[config.mk]
export PLATFORM = ihp-sg13g2
export DESIGN_NAME = atanh_function_1
export DESIGN_NICKNAME = d
export VERILOG_FILES = /design/src/rtl/atanh_function_1.sv
export SDC_FILE = /design/constraint.sdc
export NUM_CORES = 1
export LEC_CHECK = 0
export BUFFER_PORTS_ARGS = -buffer_cell sg13g2_buf_1
export CORE_MARGIN = 22
export CORE_UTILIZATION = 25
export DETAILED_ROUTE_END_ITERATION = 12
export PLACE_DENSITY = 0.45
export SLEW_MARGIN = 0
export SYNTH_ARGS = -nofsm -noshare
export SYNTH_HDL_FRONTEND = slang
export SYNTH_SLANG_ARGS = --single-unit
export TNS_END_PERCENT = 20
[constraint.sdc]
create_clock -name clk -period 5.3 [get_ports clk]
set_input_delay 1.06 -clock clk [delete_from_list [all_inputs] [get_ports clk]]
set_output_delay 1.06 -clock clk [all_outputs]
set_load 0.01 [all_outputs]
[src/rtl/atanh_function_1.sv]
// Inverse of the piecewise-linear tanh unit: Q4.9 y in, Q5.5 x out, found by a
// 9-step sequential binary search on |x| against the forward model T.
module atanh_function_1 #(
  parameter int unsigned integer_dataWidth_i  = 4,
  parameter int unsigned fraction_dataWidth_i = 9,
  parameter int unsigned integer_dataWidth_o  = 5,
  parameter int unsigned fraction_dataWidth_o = 5
) (
  input  logic                                              clk,
  input  logic                                              reset,
  input  logic                                              c_en,
  input  logic                                              in_valid,
  output logic                                              in_ready,
  input  logic [integer_dataWidth_i+fraction_dataWidth_i-1:0] data_in,
  output logic                                              out_valid,
  input  logic                                              out_ready,
  output logic [integer_dataWidth_o+fraction_dataWidth_o-1:0] data_out
);

  if (integer_dataWidth_i != 4 || fraction_dataWidth_i != 9 ||
      integer_dataWidth_o != 5 || fraction_dataWidth_o != 5) begin : g_param_check
    $error("atanh_function_1: only the default Q4.9 -> Q5.5 widths are supported");
  end

  typedef enum logic [1:0] {StIdle, StSearch, StDone} state_e;

  state_e      state_q, state_d;
  logic        sign_q, sign_d;
  logic [12:0] y_q, y_d;
  logic [8:0]  m_q, m_d;
  logic [3:0]  bit_q, bit_d;
  logic [9:0]  dout_q, dout_d;
  logic        ov_q, ov_d;

  logic [12:0] y_abs;
  logic [8:0]  cand;
  logic [8:0]  m_next;
  logic [9:0]  m_ext;
  logic [9:0]  result;

  // Forward tanh model on a Q5.5 magnitude code, result in Q.9.
  function automatic logic [12:0] t_fwd(input logic [8:0] a);
    logic [12:0] t;
    if (a < 9'd16) begin
      t = {a, 4'b0000};
    end else if (a < 9'd32) begin
      t = {1'b0, a, 3'b000} + 13'd128;
    end else if (a < 9'd64) begin
      t = {3'b000, a, 1'b0} + 13'd320;
    end else if (a < 9'd96) begin
      t = {4'b0000, a} + 13'd384;
    end else begin
      t = 13'd511;
    end
    return t;
  endfunction

  // 13-bit two's complement negate keeps -4096 as magnitude 4096.
  assign y_abs  = data_in[12] ? (~data_in + 13'd1) : data_in;
  assign cand   = m_q | (9'd1 << bit_q);
  assign m_next = (t_fwd(cand) <= y_q) ? cand : m_q;
  assign m_ext  = {1'b0, m_next};
  assign result = sign_q ? (~m_ext + 10'd1) : m_ext;

  always_ff @(posedge clk) begin
    if (reset) begin
      state_q <= StIdle;
      sign_q  <= 1'b0;
      y_q     <= '0;
      m_q     <= '0;
      bit_q   <= '0;
      dout_q  <= '0;
      ov_q    <= 1'b0;
    end else if (c_en) begin
      state_q <= state_d;
      sign_q  <= sign_d;
      y_q     <= y_d;
      m_q     <= m_d;
      bit_q   <= bit_d;
      dout_q  <= dout_d;
      ov_q    <= ov_d;
    end
  end

  always_comb begin
    state_d = state_q;
    unique case (state_q)
      StIdle:   if (in_valid) state_d = StSearch;
      StSearch: if (bit_q == 4'd0) state_d = StDone;
      StDone:   if (out_ready) state_d = StIdle;
      default:  state_d = StIdle;
    endcase
  end

  always_comb begin
    sign_d = sign_q;
    y_d    = y_q;
    m_d    = m_q;
    bit_d  = bit_q;
    dout_d = dout_q;
    ov_d   = ov_q;
    unique case (state_q)
      StIdle: begin
        if (in_valid) begin
          sign_d = data_in[12];
          y_d    = y_abs;
          m_d    = '0;
          bit_d  = 4'd8;
        end
      end
      StSearch: begin
        m_d = m_next;
        if (bit_q == 4'd0) begin
          dout_d = result;
          ov_d   = 1'b1;
        end else begin
          bit_d = bit_q - 4'd1;
        end
      end
      StDone: begin
        if (out_ready) ov_d = 1'b0;
      end
      default: ;
    endcase
  end

  always_comb begin
    in_ready  = (state_q == StIdle);
    out_valid = ov_q;
    data_out  = dout_q;
  end

endmodule

## After elaboration in Yosys (flattened, before gate mapping)

Index checks and enable logic that the tools add are counted.

| storage, ports and cells | value |
|---|---|
| flip-flop bits (word level) | 40 |
| bits of input ports | 18 |

| cells by class | value |
|---|---|
| add/subtract/negate cells | 6 |
| order comparisons | 5 |
| equal/unequal tests | 6 |
| shifts and indexed selects | 1 |
| multiplexer cells | 19 |
| bitwise operators | 3 |
| reductions and logical operators | 10 |

Operator list:

| cell | count |
|---|---|
| 13-bit two-way mux | 3 |
| 10-bit two-way mux | 2 |
| 9-bit by 7-bit < comparator with 1-bit output (second input constant) | 2 |
| 9-bit two-way mux | 2 |
| 9-bit one-hot mux with 2 select lines | 1 |
| 12-bit by 8-bit adder with 13-bit output (second input constant) | 1 |
| 13-bit by 1-bit adder with 13-bit output (second input constant) | 1 |
| 13-bit less-or-equal comparator | 1 |
| 13-bit inverter | 1 |
| 4-bit AND reduction | 3 |
| 10-bit by 9-bit adder with 11-bit output (second input constant) | 1 |
| 11-bit two-way mux | 1 |
| 10-bit by 1-bit adder with 10-bit output (second input constant) | 1 |
| 9-bit by 9-bit adder with 10-bit output (second input constant) | 1 |
| 9-bit inverter with 10-bit output | 1 |
| 9-bit by 5-bit < comparator with 1-bit output (second input constant) | 1 |
| 9-bit by 6-bit < comparator with 1-bit output (second input constant) | 1 |
| 9-bit bitwise OR | 1 |
| 3-bit AND reduction | 3 |
| 1-bit by 4-bit left shift with 9-bit output (first input constant) | 1 |
| 4-bit two-way mux | 2 |
| 2-bit inequality test (second input constant) | 4 |
| 4-bit one-hot mux with 2 select lines | 1 |
| 2-bit two-way mux | 3 |
| 9 further kinds | 11 |

## Longest topological paths before layout

Gate-level depths: netlist of run 1.

| logic depth | value |
|---|---|
| depth in word-level cells | 12 |
| gate-level depth with buffers | 14 |

## Worst setup path before layout of run 1

OpenSTA, ideal clock, no wires.

| timing | value |
|---|---|
| kind | in2reg |
| start point | input port data_in[0] |
| end point | register y_q[11] |
| library setup time | 0.116 ns |
| data arrival time | 2.319 ns |
| data required time | 5.184 ns |
| path slack | 2.864 ns |
| cell stages on the path | 11 |
| buffers on the path | 0 |
| cell sequence | nor4_1 nor2b_1 nor2b_1 nor2b_1 nand2b_1 nor3_1 nor2b_1 nor2_1 xnor2_1 o21ai_1 and2_1 |

| between the ends | value |
|---|---|
| word-level cells in the longest chain between the ends | 3 |

Ends and longest elaborated chain:

| item | line | source |
|---|---|---|
| from (decl) | 14 | `input logic [integer_dataWidth_i+fraction_dataWidth_i-1:0] data_in,` |
| 13-bit inverter | 59 | `assign y_abs = data_in[12] ? (~data_in + 13'd1) : data_in;` |
| 13-bit by 1-bit adder with 13-bit output | 59 |  |
| 13-bit two-way mux | 59 |  |
| to (signal assigned) | 77 | `y_q <= y_d;` |
| to (decl) | 29 | `logic [12:0] y_q, y_d;` |

Every way passes these cells.
A chain may end at the register's enable or synchronous reset.

## Worst setup path after layout of run 1

Ends and elaborated chain as after synthesis.

==> results of run 1 <==
flip-flops by register name, indices dropped and copies added (netlist names):
register / cells
y_q: 13
data_out: 10
bit_q: 4
m_q: 9
out_valid: 1
state_q: 2
sign_q: 1
where the power goes:
| group | internal, mW | switching, mW |
|---|---|---|
| registers | 0.423 | 0.00622 |
| logic | 0.0362 | 0.0617 |
| clock network | 0.125 | 0.0833 |
area by class of cell:
class | instances | area, um2 | area share
Clock buffer | 9 | 212.3 | 0.03507
Inverter | 20 | 108.9 | 0.01799
Multi-Input combinational cell | 322 | 3068 | 0.5069
Sequential cell | 40 | 1960 | 0.3237
Tie cell | 40 | 290.3 | 0.04796
Timing Repair Buffer | 57 | 413.7 | 0.06835
layer usage:
metal   track usage  vias up
Metal2       0.1008     1343
Metal3      0.07632       34
Metal1            -     1564
Metal4            0        2
Metal5            0        -
final timing paths:
path                            start                  endpoint  slack (ns)  cells past startpoint
max                        data_in[0]      y_q[11]$_SDFFE_PP0P_        2.78                     12
max reg2reg     bit_q[3]$_SDFFE_PP0P_  data_out[7]$_SDFFE_PP0P_        2.86                     13
min reg2reg  data_out[3]$_SDFFE_PP0P_  data_out[3]$_SDFFE_PP0P_        0.28                      2
min          data_out[3]$_SDFFE_PP0P_  data_out[3]$_SDFFE_PP0P_        0.28                      2
metrics by stage:
step           worst slack, ns  utilization  instances
6_report                 2.784       0.2878        488
5_1_grt                  2.578       0.2878        488
4_1_cts                  2.785       0.2878        488
3_5_place_dp             2.599       0.2777        479
3_3_place_gp             2.634       0.2777        479
2_1_floorplan            2.864            -        447
cells in the mapped netlist (2+ instances only):
cell type,n
nor2_1,62
a21oi_1,44
dfrbpq_1,40
o21ai_1,32
nand2_1,31
nor3_1,23
inv_1,20
buf_1,15
nand2b_1,15
a221oi_1,13
nand3_1,13
and2_1,12
a22oi_1,10
a21o_1,9
nor2b_1,9
or2_1,9
xnor2_1,8
buf_2,5
mux2_1,4
nand3b_1,4
nor4_1,4
a21oi_2,3
and4_1,3
buf_4,3
nor2b_2,3
xor2_1,3
buf_8,2
nand4_1,2
nor3_2,2
logic make-up after synthesis:
group / after synthesis / synth area share
AOI/OAI and AO/OA: 111 / 0.2124
buffers and inverters: 45 / 0.06566
and+or+nand+nor: 196 / 0.3138
xor gates and xnor gates: 11 / 0.02963
muxes: 4 / 0.01347
DFF: 40 / 0.3637
other: 1 / 0.001347
critical path, cell delays in order:
cell and delay (ns):
buf_1 0.09, nor4_1 0.21, nor2b_1 0.18, nor2b_1 0.16, nor2b_1 0.15, nand2b_1 0.10, nor3_1 0.13, nor2b_1 0.15
nor2_1 0.05, xnor2_1 0.10, o21ai_1 0.09, and2_1 0.10
==> summary.txt, run 1 <==
Status = finished, final reports clean
Commonest non-fill, non-tap cells in the layout = nor2_1 (62), buf_1 (57), a21oi_1 (44), dfrbpq_1 (40), tiehi (40)
Leading area contributor after synthesis = dfrbpq_1
WP data arrival = 2.57 ns
Post-CTS Resized = 0
Clk Latency, worst-skew pair = 0.18 ns
Clock sinks = 40
Tot Pwr = 736.2 uW
Setup_tns = 0 ns
Clock transition at path regs = 0.03 ns
Max Clk Rate = 397.5 MHz
Lkg Pwr = 943.0 nW
Global-route wire length before repair = 18.28 mm
Global route overflow = 0
Syn_area_per_cell = 13.21 um2
Max VDD drop = 0.8784 mV
Die area = 36410 um2
Final RePlAce weighted congestion = 0.4971
Root buf cell = buf_8
Drt initial violations = 196
Critical path fanouts, max = 5
Critical path startpoint category = primary input
Distinct cells, synth = 34
Post-DRT Antenna Nets = 0
Clock Skews = 0.004495 ns
Clk buf depth = 2
Critical path class = in -> reg
WL Metal4 = 202 um
Post CTS Setup Buffer Count = 0
Most common cell after layout, fill and taps aside = nor2_1
Via count = 2943
Fin nets = 508
Final instance area = 6053 um2
N_diodes = 0
Final period util = 0.4747
Largest net degree at the start of global routing = 9
Crit path time final = 2.516 ns
Cells after Synth = 408
Hold Path Class = reg -> reg
Pins over their fanout limit = 0
Die W = 190.8 um
WL Metal3 = 5.476 mm
Metal2 WL = 5.778 mm
DR DRC count = 0
Detailed Routing Iterations Pass 1 = 4
Worst EP required = 5.36 ns
Highest routed metal layer = Metal5
Synthesis-stage register bit count = 40
Ys flop type = dfrbpq_1
Worst setup EP type = flop
Tapcells = 0
Starting Density = 0.2563
CTS tree = done
Hold Violations, Final = 0
Wire per inst = 23.55 um
Initial antenna violation count = 0
Number of global-route vias before repair = 2982
Row count = 38
CTS Buf Count = 9
Final WL = 11.49 mm
Share of cells above drive strength 1 = 0.03689
Area share of the largest cell type after synthesis = 0.3637
MaxCap Viol Count = 0
I/O pin total = 30
FILL cells = 1488
Ys Warns = 1
Syn-to-layout area delta = 12.32%
Placed inst area = 5841 um2
Power Density = 121.6 nW/um2
Synthesized area = 5389 um2
Mean number of vias per cell = 6.031
Slew margin rel. = 0.8514
Area contributors post-synth = dfrbpq_1 (36%), nor2_1 (8.4%), a21oi_1 (7.4%)
RSZ-0062 raised after global routing = false
PortBufs = 29
Sequential area share after synthesis = 0.3637
H-tree depth = 3
Total Routing Usage GR = 0.04364
CTS Hold Buffers Added = 0
Placed wire-length estimate = 9.096 mm
Die height = 190.8 um
Worst hold margin = 0.2818 ns
Worst-margin pin slew = 0.3726 ns
CORE AREA = 21030 um2
Slew Limit Fails = 0
Final setup fails = 0
Power figures use the tool's default switching activity.
==> inputs of run 2 (changes only) <==
==> constraint.sdc (replaced) <==
create_clock -name clk -period 2.5 [get_ports clk]
set_input_delay 0.5 -clock clk [delete_from_list [all_inputs] [get_ports clk]]
set_output_delay 0.5 -clock clk [all_outputs]
set_load 0.01 [all_outputs]
==> summary.txt, run 2 (synthesis gave the netlist of run 1 again) <==
Final WL = 11.64 mm
Dpl cells = 482
PortBufs = 29
Via count = 2923
Number of global-route vias before repair = 2961
Detailed Routing Iterations Pass 1 = 4
Die W = 190.8 um
Max Clk Rate = 456.8 MHz
WP data arrival = 2.23 ns
Syn-to-layout area delta = 12.76%
Largest net degree at the start of global routing = 9
Total Routing Usage GR = 0.04383
Slew margin rel. = 0.8599
Clk pwr share = 0.284
Combinational power share = 0.132
Share of cells above drive strength 1 = 0.03870
Critical path class = reg -> reg
FF-to-FF Start = bit_q[1]$_SDFFE_PP0P_
Slew Limit Fails = 0
Worst setup EP type = flop
Crit path buffers/inverters = 1
Drt initial violations = 90
CTS Hold Buffers Added = 0
R2R cell count = 12
Die area = 36410 um2
Hold Violations, Final = 0
Clk Latency, worst-skew pair = 0.17 ns
Starting Density = 0.2563
Mean number of vias per cell = 5.953
Hold Path Class = reg -> reg
CORE AREA = 21030 um2
Critical path startpoint category = flop
Clk buf depth = 2
N_diodes = 0
Sw frac = 0.2051
Sw Pwr = 319.8 uW
Internal power = 1.239 mW
Crit path time final = 2.189 ns
Global-route wire length before repair = 18.53 mm
Post CTS Setup Buffer Count = 0
Placed wire-length estimate = 9.400 mm
Clock sinks = 40
Setup_tns = 0 ns
Clock transition at path regs = 0.03 ns
CTS Buf Count = 9
Lkg Pwr = 943.9 nW
Die height = 190.8 um
Fin nets = 511
Top Family by Delay on Critical Path = compound AO/OA/AOI/OAI gates
Pins over their fanout limit = 0
CTS tree = done
Critical Path Source = bit_q[1]$_SDFFE_PP0P_
Finished Layout Cells = 491
Post-DRT Antenna Nets = 0
Largest register FFs = 13
Initial antenna violation count = 0
Critical path fanouts, max = 7
H-tree depth = 3
Critical-path cell list = buf_2, nor2b_2, a21oi_2, or2_1, o21ai_1, nand4_1, and4_1, o21ai_1, a21oi_2, and2_1, a221oi_1, a221oi_1
Tapcells = 0
Critical path's largest stage delay = 0.26 ns
RSZ-0062 raised after global routing = false
Reg with most FFs = y_q
Worst Setup EP = data_out[2]$_SDFFE_PP0P_
MaxCap Viol Count = 0
Final RePlAce weighted congestion = 0.4991
Power Density = 256.6 nW/um2
Wire per inst = 23.71 um
Max VDD drop = 2.311 mV
Worst-margin pin slew = 0.3512 ns
Worst hold margin = 0.2805 ns
Share of power burned in registers = 0.584
Slowest CP cell = dfrbpq_1
I/O pin total = 30
Critical Path Stages = 12
Most common cell after layout, fill and taps aside = nor2_1
Final setup fails = 0
Hold Path Depth = 2
Critical R2R Capture = data_out[2]$_SDFFE_PP0P_
Global route overflow = 0
Post-layout util = 0.2890
Root buf cell = buf_8
Commonest non-fill, non-tap cells in the layout = nor2_1 (62), buf_1 (59), a21oi_1 (44), dfrbpq_1 (40), tiehi (40)
Final period util = 0.8757
FILL cells = 1485
Clock Skews = 0.003952 ns
Post-CTS Resized = 0
Worst EP required = 2.54 ns
Row count = 38
R2R setup slack = 0.31 ns
Status = finished, final reports clean
DR DRC count = 0
[run 2: how the worst min path moves through the flow]
stage | start | endpoint | slack, ns
3_3_place_gp | data_out[3]$_SDFFE_PP0P_ | data_out[3]$_SDFFE_PP0P_ | 0.27
4_1_cts | data_out[3]$_SDFFE_PP0P_ | data_out[3]$_SDFFE_PP0P_ | 0.29
6_report | data_out[3]$_SDFFE_PP0P_ | data_out[3]$_SDFFE_PP0P_ | 0.28
2_1_floorplan | y_q[3]$_SDFFE_PP0P_ | y_q[3]$_SDFFE_PP0P_ | 0.28
3_5_place_dp | data_out[3]$_SDFFE_PP0P_ | data_out[3]$_SDFFE_PP0P_ | 0.28
5_1_grt | data_out[3]$_SDFFE_PP0P_ | data_out[3]$_SDFFE_PP0P_ | 0.30
[run 2: through the flow]
stage / setup WS [ns] / total power, mW / cell area, um2
detailed placement: 0.2846 / 1.126 / 5864
floorplan: 0.6242 / 1.074 / 5672
finish: 0.3109 / 1.559 / 6076
global placement: 0.3428 / 1.123 / 5864
CTS: 0.3070 / 1.575 / 6076
global route: 0.1757 / 1.620 / 6076
[run 2: metal layers]
layer	track usage	routed length, um
Metal3	0.07585	5588
Metal2	0.1015	5855
Metal5	0	0
Metal4	0.0007391	197
[run 2: tightest hold or removal path: cells and delay by family, from the launching register on]
kind | cells | cell delay (ns)
DFF | 1 | 0.17
and+or+nand+nor | 1 | 0.04
AOI/OAI and AO/OA | 1 | 0.04
[run 2: power by group through the flow]
stage	clock [mW]	combinational, mW	sequential (mW)
6_report	0.442	0.206	0.911
3_5_place_dp	0	0.207	0.919
5_1_grt	0.476	0.231	0.913
3_3_place_gp	0	0.204	0.919
4_1_cts	0.456	0.207	0.911
2_1_floorplan	0	0.159	0.915
[run 2: layout make-up]
type	count	area [um2]	area share
flip-flops and latches	40	1960	0.3225
inverters	20	108.9	0.01792
clock buffers	9	212.3	0.03494
tie cells	40	290.3	0.04778
multi-input cells	322	3068	0.5049
repair buffers	60	437.3	0.07196
